--- config.mk ---
export PLATFORM = asap7
export DESIGN_NAME = fetch_unit_flat
export DESIGN_NICKNAME = d
export VERILOG_FILES = /design/src/rtl/fetch_unit_pkg.sv /design/src/rtl/fetch_unit_if.sv /design/src/rtl/fetch_unit_queue.sv /design/src/rtl/fetch_unit.sv /design/src/flat_wrapper.sv
export SDC_FILE = /design/constraint.sdc
export NUM_CORES = 1
export LEC_CHECK = 0
export BUFFER_PORTS_ARGS = -buffer_cell BUFx2_ASAP7_75t_R
export CORE_UTILIZATION = 62
export CORNER = BC
export CTS_CLUSTER_SIZE = 14
export DETAILED_ROUTE_END_ITERATION = 7
export PLACE_DENSITY = 0.87
export SYNTH_ARGS = -nofsm -noshare
export SYNTH_HDL_FRONTEND = slang
export SYNTH_SLANG_ARGS = --single-unit
--- constraint.sdc ---
# times in ps, capacitances in fF
create_clock -name clk -period 710 [get_ports clk]
set_input_delay 142 -clock clk [delete_from_list [all_inputs] [get_ports clk]]
set_output_delay 142 -clock clk [all_outputs]
set_load 5 [all_outputs]
--- src/rtl/fetch_unit_pkg.sv ---
// Shared constants and types for the instruction fetch stage.
package fetch_unit_pkg;

  localparam int unsigned XLEN             = 32;
  localparam logic [31:0] NOP_INSTR        = 32'h0000_0013;
  localparam logic [31:0] DEFAULT_RESET_PC = 32'h0000_0000;
  localparam logic [31:0] PC_STEP          = 32'd4;

  typedef struct packed {
    logic [XLEN-1:0] instr;
    logic [XLEN-1:0] pc;
  } fetch_entry_t;

  function automatic logic [XLEN-1:0] word_align(input logic [XLEN-1:0] addr);
    return addr & ~32'h3;
  endfunction

endpackage

--- src/rtl/fetch_unit_if.sv ---
// Instruction-memory, redirect and decode handshake signals of the fetch stage.
interface fetch_unit_if;

  logic        imem_req;
  logic [31:0] imem_addr;
  logic        imem_gnt;
  logic        imem_rvalid;
  logic [31:0] imem_rdata;
  logic        redirect;
  logic [31:0] redirect_pc;
  logic        id_valid;
  logic        id_ready;
  logic [31:0] id_instr;
  logic [31:0] id_pc;
  logic [31:0] id_pc_plus4;

  modport master (
    output imem_req, imem_addr, id_valid, id_instr, id_pc, id_pc_plus4,
    input  imem_gnt, imem_rvalid, imem_rdata, redirect, redirect_pc, id_ready
  );

  modport slave (
    input  imem_req, imem_addr, id_valid, id_instr, id_pc, id_pc_plus4,
    output imem_gnt, imem_rvalid, imem_rdata, redirect, redirect_pc, id_ready
  );

endinterface

--- src/rtl/fetch_unit_queue.sv ---
// In-order {instr, pc} queue between instruction memory and decode.
module fetch_unit_queue
  import fetch_unit_pkg::*;
#(
  parameter int unsigned DEPTH    = 2,
  parameter logic [31:0] RESET_PC = DEFAULT_RESET_PC,
  localparam int unsigned AW      = $clog2(DEPTH),
  localparam int unsigned CW      = $clog2(DEPTH + 1)
) (
  input  logic         clk,
  input  logic         rst_n,
  input  logic         i_flush,
  input  logic         i_push,
  input  fetch_entry_t i_push_entry,
  input  logic         i_pop,
  output logic [CW-1:0] o_count,
  output fetch_entry_t o_head
);

  fetch_entry_t  r_mem [DEPTH];
  logic [AW-1:0] r_rd_ptr;
  logic [AW-1:0] r_wr_ptr;
  logic [CW-1:0] r_count;
  logic          w_pop;

  assign w_pop = i_pop && (r_count != '0);

  // storage, pointers and occupancy; a flush only rewinds the pointers
  always_ff @(posedge clk or negedge rst_n) begin
    if (!rst_n) begin
      for (int i = 0; i < DEPTH; i++) r_mem[i] <= {NOP_INSTR, RESET_PC};
      r_rd_ptr <= '0;
      r_wr_ptr <= '0;
      r_count  <= '0;
    end else if (i_flush) begin
      r_rd_ptr <= '0;
      r_wr_ptr <= '0;
      r_count  <= '0;
    end else begin
      if (i_push) begin
        r_mem[r_wr_ptr] <= i_push_entry;
        r_wr_ptr        <= r_wr_ptr + AW'(1);
      end
      if (w_pop) r_rd_ptr <= r_rd_ptr + AW'(1);
      case ({i_push, w_pop})
        2'b10:   r_count <= r_count + CW'(1);
        2'b01:   r_count <= r_count - CW'(1);
        default: r_count <= r_count;
      endcase
    end
  end

  assign o_count = r_count;
  assign o_head  = r_mem[r_rd_ptr];

  // credit accounting upstream must never let a push land on a full queue
  a_no_overflow: assert property (@(posedge clk) disable iff (!rst_n)
    !(i_push && !i_flush && (r_count == CW'(DEPTH)) && !w_pop));

endmodule

--- src/rtl/fetch_unit.sv ---
// RV32I fetch stage: fetch PC, credit-limited issue, response tracking, redirect flush.
module fetch_unit
  import fetch_unit_pkg::*;
#(
  parameter logic [31:0] RESET_PC = DEFAULT_RESET_PC,
  parameter int unsigned QDEPTH   = 2
) (
  input  logic clk,
  input  logic rst_n,
  fetch_unit_if.master bus
);

  localparam int unsigned CW = $clog2(QDEPTH + 1);

  logic [31:0]   r_fetch_pc;
  logic [31:0]   r_resp_pc;
  logic [CW-1:0] r_outst;
  logic [CW-1:0] r_drop;

  logic [CW-1:0] w_count;
  logic [CW:0]   w_credit_used;
  fetch_entry_t  w_head;
  fetch_entry_t  w_push_entry;
  logic          w_valid;
  logic          w_pop;
  logic          w_req;
  logic          w_fire;
  logic          w_push;

  assign w_valid       = (w_count != '0);
  assign w_pop         = w_valid && bus.id_ready;
  // a slot freed by this cycle's pop can be re-credited immediately
  assign w_credit_used = {1'b0, r_outst} + {1'b0, w_count} - (CW+1)'(w_pop);
  assign w_req         = rst_n && !bus.redirect && (w_credit_used < (CW+1)'(QDEPTH));
  assign w_fire        = w_req && bus.imem_gnt;
  assign w_push        = bus.imem_rvalid && (r_drop == '0) && !bus.redirect;
  assign w_push_entry  = {bus.imem_rdata, r_resp_pc};

  // fetch/response PCs plus outstanding and stale-response counters
  always_ff @(posedge clk or negedge rst_n) begin
    if (!rst_n) begin
      r_fetch_pc <= RESET_PC;
      r_resp_pc  <= RESET_PC;
      r_outst    <= '0;
      r_drop     <= '0;
    end else if (bus.redirect) begin
      r_fetch_pc <= word_align(bus.redirect_pc);
      r_resp_pc  <= word_align(bus.redirect_pc);
      r_drop     <= r_outst - CW'(bus.imem_rvalid);
      r_outst    <= r_outst - CW'(bus.imem_rvalid);
    end else begin
      if (w_fire) r_fetch_pc <= r_fetch_pc + PC_STEP;
      if (w_push) r_resp_pc  <= r_resp_pc + PC_STEP;
      if (bus.imem_rvalid && (r_drop != '0)) r_drop <= r_drop - CW'(1);
      r_outst <= r_outst + CW'(w_fire) - CW'(bus.imem_rvalid);
    end
  end

  fetch_unit_queue #(
    .DEPTH    (QDEPTH),
    .RESET_PC (RESET_PC)
  ) u_queue (
    .clk          (clk),
    .rst_n        (rst_n),
    .i_flush      (bus.redirect),
    .i_push       (w_push),
    .i_push_entry (w_push_entry),
    .i_pop        (w_pop),
    .o_count      (w_count),
    .o_head       (w_head)
  );

  assign bus.imem_req    = w_req;
  assign bus.imem_addr   = r_fetch_pc;
  assign bus.id_valid    = w_valid;
  assign bus.id_instr    = w_valid ? w_head.instr : NOP_INSTR;
  assign bus.id_pc       = w_head.pc;
  assign bus.id_pc_plus4 = w_head.pc + PC_STEP;

endmodule

--- src/flat_wrapper.sv ---
// flat-port wrapper written by rule: the top's interface ports become plain ports
module fetch_unit_flat import fetch_unit_pkg::*;
#(
  parameter logic [31:0] RESET_PC = DEFAULT_RESET_PC,
  parameter int unsigned QDEPTH   = 2
)
  (clk, rst_n, bus_imem_req, bus_imem_addr, bus_id_valid, bus_id_instr, bus_id_pc, bus_id_pc_plus4, bus_imem_gnt, bus_imem_rvalid, bus_imem_rdata, bus_redirect, bus_redirect_pc, bus_id_ready);
  fetch_unit_if bus_i ();
  input  logic clk;
  input  logic rst_n;
  output wire logic [$bits(bus_i.imem_req)-1:0] bus_imem_req;
  output wire logic [$bits(bus_i.imem_addr)-1:0] bus_imem_addr;
  output wire logic [$bits(bus_i.id_valid)-1:0] bus_id_valid;
  output wire logic [$bits(bus_i.id_instr)-1:0] bus_id_instr;
  output wire logic [$bits(bus_i.id_pc)-1:0] bus_id_pc;
  output wire logic [$bits(bus_i.id_pc_plus4)-1:0] bus_id_pc_plus4;
  input wire logic [$bits(bus_i.imem_gnt)-1:0] bus_imem_gnt;
  input wire logic [$bits(bus_i.imem_rvalid)-1:0] bus_imem_rvalid;
  input wire logic [$bits(bus_i.imem_rdata)-1:0] bus_imem_rdata;
  input wire logic [$bits(bus_i.redirect)-1:0] bus_redirect;
  input wire logic [$bits(bus_i.redirect_pc)-1:0] bus_redirect_pc;
  input wire logic [$bits(bus_i.id_ready)-1:0] bus_id_ready;
  assign bus_imem_req = bus_i.imem_req;
  assign bus_imem_addr = bus_i.imem_addr;
  assign bus_id_valid = bus_i.id_valid;
  assign bus_id_instr = bus_i.id_instr;
  assign bus_id_pc = bus_i.id_pc;
  assign bus_id_pc_plus4 = bus_i.id_pc_plus4;
  assign bus_i.imem_gnt = bus_imem_gnt;
  assign bus_i.imem_rvalid = bus_imem_rvalid;
  assign bus_i.imem_rdata = bus_imem_rdata;
  assign bus_i.redirect = bus_redirect;
  assign bus_i.redirect_pc = bus_redirect_pc;
  assign bus_i.id_ready = bus_id_ready;
  fetch_unit #(.RESET_PC(RESET_PC), .QDEPTH(QDEPTH)) u_core (.clk(clk), .rst_n(rst_n), .bus(bus_i));
endmodule
==> results.toml, run 1 <==
[floorplanning]
die_height_um = 18.0
die_x_um = 18.0
rows = 59
io_pins = 200
coreArea_um2 = 255
die_area_um2 = 326
initial_core_util_pct = 62.7

[synth]
yosysSeqAreaShare_pct = 45.6
synth_largest_area_cell = "DFFASRHQNx1"
netlist_instances = 1128
ys_warn_count = 1
netlist_area_um2 = 160
synth_area_leaders = "DFFASRHQNx1 (46%), AND2x2 (7.9%), AO21x1 (7.6%)"
synth_top_area_share_pct = 45.6
synth.avg_cell_area_um2 = 0.142
synth_cell_types = 30
synth_seq_cells = 192

[detailed_routing]
num_vias = 11400
wl_mm = 3.20
drtAntennaViolNets = 0
viasPerCell = 7.12
drt-initial-drc-count = 354
wire_per_inst_um = 2.00
drc_errors = 0
drt_pass1_iterations = 5

[layout]
drive_above_1_share_pct = 34.5
multi_input_area_um2 = 76.7
regArea_um2 = 72.8
utilization_pct = 73.5
area_delta_synth_final_pct = 17.2
num-fill-cells = 1306
fin_nets = 1535
diodes = 0

[min_path]
hold_depth = 1
hold_path_class = "register to register"
min_to = "u_core.u_queue.r_mem[88]$_DFFE_PN0P_"
min-delay-start = "u_core.u_queue.r_mem[88]$_DFFE_PN0P_"

[place]
globalplace.congestion = 0.542
dpl_worst_slack_ps = 234
dp_hpwl_mm = 2.25
port_buffers = 191

[worst_setup_path]
start_kind = "register"
end_kind = "output pin"
r2r-end = "u_core.u_queue.r_mem[74]$_DFFE_PN0P_"
cp_cell_sequence = "BUFx6f, OR3x1, OR2x2, AO22x1, OR4x1, OR3x1, XNOR2x2, BUFx2"
cpPeakStageDelay_ps = 47
r2r_cells = 5
arrival_ps = 402
crit_family = "simple AND/OR/NAND/NOR gates"
worstPathRequired_ps = 568
r2r_start = "u_core.r_drop[0]$_DFFE_PN0P_"
cp_slowest_cell = "OR3x1"
critPathKind = "register to output pin"
cpMostUsedCell = "OR3x1"
path_buf_inv = 2
r2r_setup_slack_ps = 374
startpoint = "u_core.u_queue.r_rd_ptr$_DFFE_PN0P_"
cp_max_fo = 102

[pwr]
power.density_mw_per_mm2 = 10900
ir_drop_mv = 5.29
p_leak_uw = 0.0973

[global_route]
grt_overflow = 0
grt_pass1_wl_mm = 5.10
grt_use_m3_pct = 23.1
m2_usage_pct = 28.7
grt-busiest-layer = "M2"
grtUsageTotal_pct = 11.8
grt_pass1_vias = 10500
use_m4_pct = 3.97
grt_start_max_net_pins = 129

[sta]
fmax_mhz = 1840
setup_violations = 0
period_share_pct = 76.7
fin_ws_ps = 166
finalCriticalPeriod_ps = 544
tightest_slew_ps = 308
setup_tns_ps = 0
rsz0062_at_grt = "no"
relSlewSlack_pct = 3.64
skew_ps = 6.80
final_max_slew_viol_count = 0
hold_violations = 0

[clock_network]
clockBufferDepth = 2
cts-root-buf = "BUFx4"
cts_post_setup_buffers_inserted = 0
tritoncts = "done"
clock_sinks = 192
cts.repair.resized = 0
insertion_delay_ps = 66
htreeDepth = 4
cts_hold_buf = 0
cts_buffers = 17
cts.reportedPaths.clkPinSlew_ps = 15

[run]
cap_violations = 0

[status]
status = "completed"
worst max path at each step:
stage               cells past startpoint             endpoint  slack (ps)
floorplan                               9  bus_id_pc_plus4[25]         307
global placement                        8  bus_id_pc_plus4[27]         237
detailed placement                      8  bus_id_pc_plus4[27]         234
CTS                                     8  bus_id_pc_plus4[27]         165
global route                            8  bus_id_pc_plus4[27]         159
finish                                  8  bus_id_pc_plus4[27]         166
sequential cells by signal, summed over array words and instances (netlist names):
signal and cells:
u_core.r_drop 2, u_core.bus.imem_addr 30, u_core.u_queue.r_mem 124, u_core.r_outst 2, u_core.u_queue.r_rd_ptr 1, u_core.u_queue.o_count 2, u_core.r_resp_pc 30, u_core.u_queue.r_wr_ptr 1
layout make-up:
cell class	instances	share of cell area, %
multi-input combinational	755	41.0
clock inverter	13	1.20
tap	118	1.84
clock buffer	19	2.02
inverter	102	2.38
sequential	192	38.9
tie	198	4.63
timing repair buffer	199	8.02
where the power goes:
part	leakage, uW	internal [uW]	switching, uW
clock	0.00471	164	168
combinational	0.0700	460	527
sequential	0.0225	591	139
total	0.0973	1220	833
synthesized netlist by cell type (all sizes together):
cell	instances
AND2	144
AND3	16
AND4	2
AO21	138
AO22	4
AO221	7
AO32	8
AOI21	76
AOI211	2
BUF	77
DFFASRHQN	192
INV	102
NAND2	60
NOR2	48
OA21	13
OA211	32
OA22	1
OA31	1
OAI21	18
OAI22	1
OR2	22
OR3	57
OR4	26
OR5	14
TIEHI	1
TIELO	1
XNOR2	49
XOR2	16
layout by cell type, fill, tap and decap left out, types with 2 or more instances in the layout:
cell	netlist	layout
AND2x2	144	144
AND3x1	16	15
AND4x1	2	2
AO21x1	138	138
AO221x1	7	7
AO22x1	4	4
AO32x1	8	8
AOI211x1	2	2
AOI21x1	76	76
BUFx10	0	16
BUFx2	76	190
BUFx3	1	4
BUFx4	0	2
BUFx6f	0	3
CKINVDCx6p67	0	3
DFFASRHQNx1	192	192
INVx1	102	102
INVx4	0	3
INVx5	0	6
NAND2x1	60	60
NOR2x1	48	48
OA211x2	32	32
OA21x2	13	13
OAI21x1	18	18
OR2x2	22	22
OR3x1	57	56
OR4x1	26	26
OR5x1	14	14
TIEHIx1	1	192
TIELOx1	1	6
XNOR2x2	48	48
XOR2x2	16	16
routing by layer:
metal  routed length, um  part of all wire, %
M3                  1560                   49
M6                     0                    0
M4                   461                   14
M5                   100                  3.1
M7                     0                    0
M2                  1080                   34
cell families (layout without fill, tap and decap cells):
logic type	count (synthesis)	in the layout	share of synthesized area [%]
compound gates	301	301	19.7
flops	192	192	45.6
other cells	2	198	0.0548
simple gates	389	389	21.8
buf+inv	179	333	6.32
xor+xnor	65	65	6.54
through the flow:
step                      hold slack [ps]  instance area, um^2  power (uW)  instances
after floorplan                      36.8                  168        1510       1324
after global placement               38.2                  181        1710       1563
after detailed placement             38.5                  181        1720       1563
after CTS                            38.6                  187        2050       1595
after global routing                 40.0                  187        2110       1596
final                                38.3                  187        2050       1596
Note: power is estimated with default switching activity, not from simulation.
==> run 2, diff against run 1 <==
--- a/config.mk
+++ b/config.mk
@@ -6,11 +6,11 @@
 export NUM_CORES = 1
 export LEC_CHECK = 0
 export BUFFER_PORTS_ARGS = -buffer_cell BUFx2_ASAP7_75t_R
-export CORE_UTILIZATION = 62
+export CORE_UTILIZATION = 52
 export CORNER = BC
 export CTS_CLUSTER_SIZE = 14
 export DETAILED_ROUTE_END_ITERATION = 7
-export PLACE_DENSITY = 0.87
+export PLACE_DENSITY = 0.78
 export SYNTH_ARGS = -nofsm -noshare
 export SYNTH_HDL_FRONTEND = slang
 export SYNTH_SLANG_ARGS = --single-unit
==> constraint.sdc (replaced) <==
# times in ps, capacitances in fF
create_clock -name clk -period 480 [get_ports clk]
set_input_delay 96 -clock clk [delete_from_list [all_inputs] [get_ports clk]]
set_output_delay 96 -clock clk [all_outputs]
set_load 5 [all_outputs]
==> run 2 against run 1 <==
  * Clock skew down 2.6 ps
  * Power up 46%
  * Global-route usage down 1.4 points
  * Core utilization down 12 points
  * Design area down 0.13%
  * Final cell count up 1.1%
  * Flip-flop and latch count unchanged
  * Highest routed layer unchanged
==> results.toml, run 2 (synthesis gave the netlist of run 1 again) <==
[layout]
diodes = 0
top_register = "u_core.u_queue.r_mem"
num-fill-cells = 1665
drive_above_1_share_pct = 34.9
layout_commonest_cell = "BUFx2"
area_delta_synth_final_pct = 17.0
utilization_pct = 61.8
layout_common_cells = "BUFx2 (193), DFFASRHQNx1 (192), TIEHIx1 (192)"
largest_reg_flops = 124
final-instance-count-excl-fill = 1613
fin_nets = 1542

[global_route]
grt_overflow = 0
grt_pass1_vias = 10400
grt_pass1_wl_mm = 5.24
grt_start_max_net_pins = 98
grtUsageTotal_pct = 10.4

[sta]
hold_violations = 0
setup_tns_ps = 0
period_share_pct = 96.3
relSlewSlack_pct = 7.64
fmax_mhz = 2160
skew_ps = 4.17
final_max_slew_viol_count = 0
finalCriticalPeriod_ps = 462
rsz0062_at_grt = "no"
fin_ws_ps = 17.5
setup_violations = 0
tightest_slew_ps = 296

[detailed_routing]
drtAntennaViolNets = 0
wire_per_inst_um = 2.02
highest-signal-layer = "M5"
drc_errors = 0
wl_m2_mm = 1.22
viasPerCell = 7.09
dr_wl_m4_um = 379
wl_m3_mm = 1.54
drt_pass1_iterations = 4
drt-initial-drc-count = 332
num_vias = 11400
wl_mm = 3.25

[clock_network]
cts_hold_buf = 0
cts-root-buf = "BUFx4"
cts.reportedPaths.clkPinSlew_ps = 14
tritoncts = "done"
clock_sinks = 192
clockBufferDepth = 2
htreeDepth = 4
cts_buffers = 17
insertion_delay_ps = 64
cts_post_setup_buffers_inserted = 0

[worst_setup_path]
cpPeakStageDelay_ps = 51
crit_family = "simple AND/OR/NAND/NOR gates"
cp_max_fo = 42
cp_slowest_cell = "OR5x2"
end_kind = "output pin"
worstPathRequired_ps = 384
cp_cell_sequence = "BUFx6f, OR4x1, OA31x2, OR5x2, OR4x2, OR3x1, XNOR2x2, BUFx2"
critPathKind = "register to output pin"
path_buf_inv = 2
start_kind = "register"
arrival_ps = 366

[floorplanning]
initial_core_util_pct = 52.8
die_height_um = 19.5
die_x_um = 19.5
coreArea_um2 = 302
io_pins = 200
rows = 64
die_area_um2 = 381

[pwr]
power.density_mw_per_mm2 = 16000
total_power_uw = 2990
ir_drop_mv = 3.47
p_leak_uw = 0.0975

[status]
status = "completed"

[run]
cap_violations = 0

[min_path]
hold_path_class = "input pin to async pin"

[place]
port_buffers = 191
globalplace.congestion = 0.567
dp.cells = 1581
dpl_worst_slack_ps = 63.7
dp_hpwl_mm = 2.36
-- run 2: through the flow --
stage | area [um^2] | hold slack, ps
2_1_floorplan | 168 | 36.8
3_5_place_dp | 182 | 38.5
3_3_place_gp | 182 | 38.0
5_1_grt | 187 | 37.9
6_report | 187 | 36.6
4_1_cts | 187 | 38.6
-- run 2: worst reg2reg max path, delay by kind of cell, from the launching register on --
| kind | cells | stage delay, ps |
|---|---|---|
| AND/OR/NAND/NOR | 4 | 198 |
| AO/OA/AOI/OAI | 1 | 9 |
| XOR/XNOR | 1 | 18 |
| flip-flops | 1 | 61 |
-- run 2: per-layer routing --
layer	vias up	global-route usage [%]
M7	-	0
M6	0	0
M5	0	2.86
M4	129	2.97
M3	814	20.0
M2	6246	25.7
M1	4245	-
-- run 2: what timing repair did --
| item | 4_1_cts | 5_1_grt |
|---|---|---|
| pin swaps | 0 | 0 |
| endpoints found under the setup margin | 4 | 4 |
| resized for setup | 3 | 3 |
-- run 2: final timing paths --
path                                                            from                               endpoint  slack, ps  cells past startpoint
worst min-delay path                                           rst_n    u_core.bus.imem_addr[7]$_DFFE_PN0P_         37                      1
worst max register to register       u_core.r_resp_pc[2]$_DFFE_PN0P_       u_core.r_resp_pc[31]$_DFFE_PN0P_        179                      6
min in group clk                u_core.u_queue.r_mem[73]$_DFFE_PN0P_   u_core.u_queue.r_mem[73]$_DFFE_PN0P_         39                      1
worst min register to register  u_core.u_queue.r_mem[73]$_DFFE_PN0P_   u_core.u_queue.r_mem[73]$_DFFE_PN0P_         39                      1
max in group asynchronous                                      rst_n  u_core.u_queue.r_mem[107]$_DFFE_PN0P_        243                      3
worst max-delay path             u_core.u_queue.r_rd_ptr$_DFFE_PN0P_                    bus_id_pc_plus4[28]         18                      8
-- run 2: final cells by class --
type	count	area (um^2)	area share, %
Clock buffer	21	3.76	2.01
Clock inverter	11	1.20	0.640
Inverter	102	4.46	2.39
Multi-Input combinational cell	755	76.8	41.1
Sequential cell	192	72.8	38.9
Tap cell	128	3.73	2.00
Tie cell	198	8.66	4.63
Timing Repair Buffer	206	15.5	8.29
-- run 2: report_power, final --
group          internal (uW)  switching, uW
registers                875            205
clock network            228            231
logic                    676            779
==> run 3, diff against run 2 <==
--- a/config.mk
+++ b/config.mk
@@ -10,6 +10,7 @@
 export CORNER = BC
 export CTS_CLUSTER_SIZE = 14
 export DETAILED_ROUTE_END_ITERATION = 7
+export MAX_ROUTING_LAYER = M5
 export PLACE_DENSITY = 0.78
 export SYNTH_ARGS = -nofsm -noshare
 export SYNTH_HDL_FRONTEND = slang
==> run 3 against run 2 <==
  * Highest routed layer unchanged
  * Routed wire length increased by 0.12%
  * Critical path depth unchanged
  * Final cell count is essentially flat
  * Critical endpoint is now bus_id_pc_plus4[25]
==> results.toml, run 3 (synthesis gave the netlist of run 1 again) <==
[detailed_routing]
wire_per_inst_um = 2.02
drc_errors = 0
drtAntennaViolNets = 0
wl_m3_mm = 1.54
wl_mm = 3.26
drt_pass1_iterations = 4
viasPerCell = 7.07
drt-initial-drc-count = 236
num_vias = 11400
highest-signal-layer = "M5"
wl_m2_mm = 1.26
dr_wl_m4_um = 338

[pwr]
ir_drop_mv = 3.80
combPwrFrac_pct = 48.4
swShare_pct = 40.6
internal_power_uw = 1790
power.density_mw_per_mm2 = 16100
p_leak_uw = 0.0981
total_power_uw = 3010
seq_power_share_pct = 35.8
p_sw_uw = 1220
p_clk_share_pct = 15.8

[worst_setup_path]
start_kind = "register"
arrival_ps = 367
end_kind = "output pin"
worstPathRequired_ps = 384
cp_max_fo = 44
critPathKind = "register to output pin"

[layout]
drive_above_1_share_pct = 35.0
fin_nets = 1543
top_register = "u_core.u_queue.r_mem"
diodes = 0
largest_reg_flops = 124
fin_area_um2 = 188
layout_common_cells = "DFFASRHQNx1 (192), TIEHIx1 (192), BUFx2 (190)"
area_delta_synth_final_pct = 17.5

[sta]
rsz0062_at_grt = "no"
setup_tns_ps = 0
setup_violations = 0
final_max_slew_viol_count = 0
tightest_slew_ps = 281
finalCriticalPeriod_ps = 463
fmax_mhz = 2160
period_share_pct = 96.5
hold_violations = 0
skew_ps = 4.67
whs_ps = 38.3
relSlewSlack_pct = 12.1

[floorplanning]
io_pins = 200
die_area_um2 = 381
coreArea_um2 = 302
rows = 64
initial_core_util_pct = 52.8
die_x_um = 19.5
die_height_um = 19.5

[place]
placed_area_um2 = 182
port_buffers = 191
globalplace.congestion = 0.621
dp_hpwl_mm = 2.38

[global_route]
grtUsageTotal_pct = 13.6
grt_overflow = 0
grt_pass1_wl_mm = 5.25
grt_pass1_vias = 10500
grt_start_max_net_pins = 101

[status]
status = "completed"

[clock_network]
insertion_delay_ps = 64
cts.reportedPaths.clkPinSlew_ps = 14
cts_hold_buf = 0
cts_buffers = 17
clock_sinks = 192
cts-root-buf = "BUFx4"
tritoncts = "done"
clockBufferDepth = 2
cts_post_setup_buffers_inserted = 0
htreeDepth = 4

[min_path]
hold_path_class = "register to register"

[run]
cap_violations = 0
-- run 3: changes by cell type in the layout (fill, tap and decap cells not counted) --
cell and delta:
INVx4 -3, CKINVDCx6p67 +1, BUFx12f +1, BUFx12 +1
BUFx2 -3, INVx3 +2, INVx5 +2
-- run 3: path summary, 6_finish.rpt --
kind / startpoint / to / slack (ps) / depth (start not counted)
worst max-delay path: u_core.u_queue.r_rd_ptr$_DFFE_PN0P_ / bus_id_pc_plus4[25] / 17 / 8
worst min register to register: u_core.u_queue.r_mem[95]$_DFFE_PN0P_ / u_core.u_queue.r_mem[95]$_DFFE_PN0P_ / 38 / 1
worst max register to register: u_core.r_resp_pc[2]$_DFFE_PN0P_ / u_core.r_resp_pc[25]$_DFFE_PN0P_ / 179 / 6
min in group asynchronous: rst_n / u_core.bus.imem_addr[8]$_DFFE_PN0P_ / 40 / 1
max in group asynchronous: rst_n / u_core.u_queue.r_mem[109]$_DFFE_PN0P_ / 258 / 3
worst min-delay path: u_core.u_queue.r_mem[95]$_DFFE_PN0P_ / u_core.u_queue.r_mem[95]$_DFFE_PN0P_ / 38 / 1
-- run 3: layout make-up --
cell class / count / area, um^2
tap: 128 / 3.73
tie: 198 / 8.66
fill: 1623 / 115
sequential: 192 / 72.8
timing repair buffer: 207 / 15.8
multi-input combinational: 755 / 76.8
inverter: 102 / 4.46
clock buffer: 19 / 3.78
clock inverter: 13 / 1.63
-- run 3: metrics by stage --
| stage | std cells | setup WS [ps] | utilization [%] |
|---|---|---|---|
| floorplan | 1324 | 123 | - |
| global placement | 1581 | 64.9 | 60.1 |
| detailed placement | 1581 | 61.3 | 60.1 |
| CTS | 1613 | 2.13 | 61.9 |
| global route | 1614 | 3.85 | 62.0 |
| finish | 1614 | 17.0 | 62.0 |
-- run 3: worst max-delay path, stage by stage (launching register included) --
cell and delay, ps:
DFFASRHQNx1 46, BUFx6f 25, OR4x1 35, OA31x2 26
OR5x2 51, OR4x2 45, OR3x1 24, XNOR2x2 21
BUFx2 19
-- run 3: repair_timing --
action / 4_1_cts / 5_1_grt
endpoints found under the setup margin: 4 / 5
cloned: 0 / 0
gates resized for setup: 3 / 3
-- run 3: per-layer routing --
metal  vias up  global-route usage (%)
M1        4247                       -
M2        6276                    26.1
M3         759                    19.9
M4         132                    2.49
M5           0                    2.79
M6           0                       -
M7           -                       -
-- run 3: power groups by stage --
| stage | clock network, uW | logic (uW) | registers [uW] |
|---|---|---|---|
| after floorplan | 0 | 1180 | 1060 |
| after global placement | 0 | 1440 | 1090 |
| after detailed placement | 0 | 1460 | 1090 |
| after CTS | 479 | 1460 | 1080 |
| after global routing | 497 | 1520 | 1090 |
| final | 475 | 1460 | 1080 |
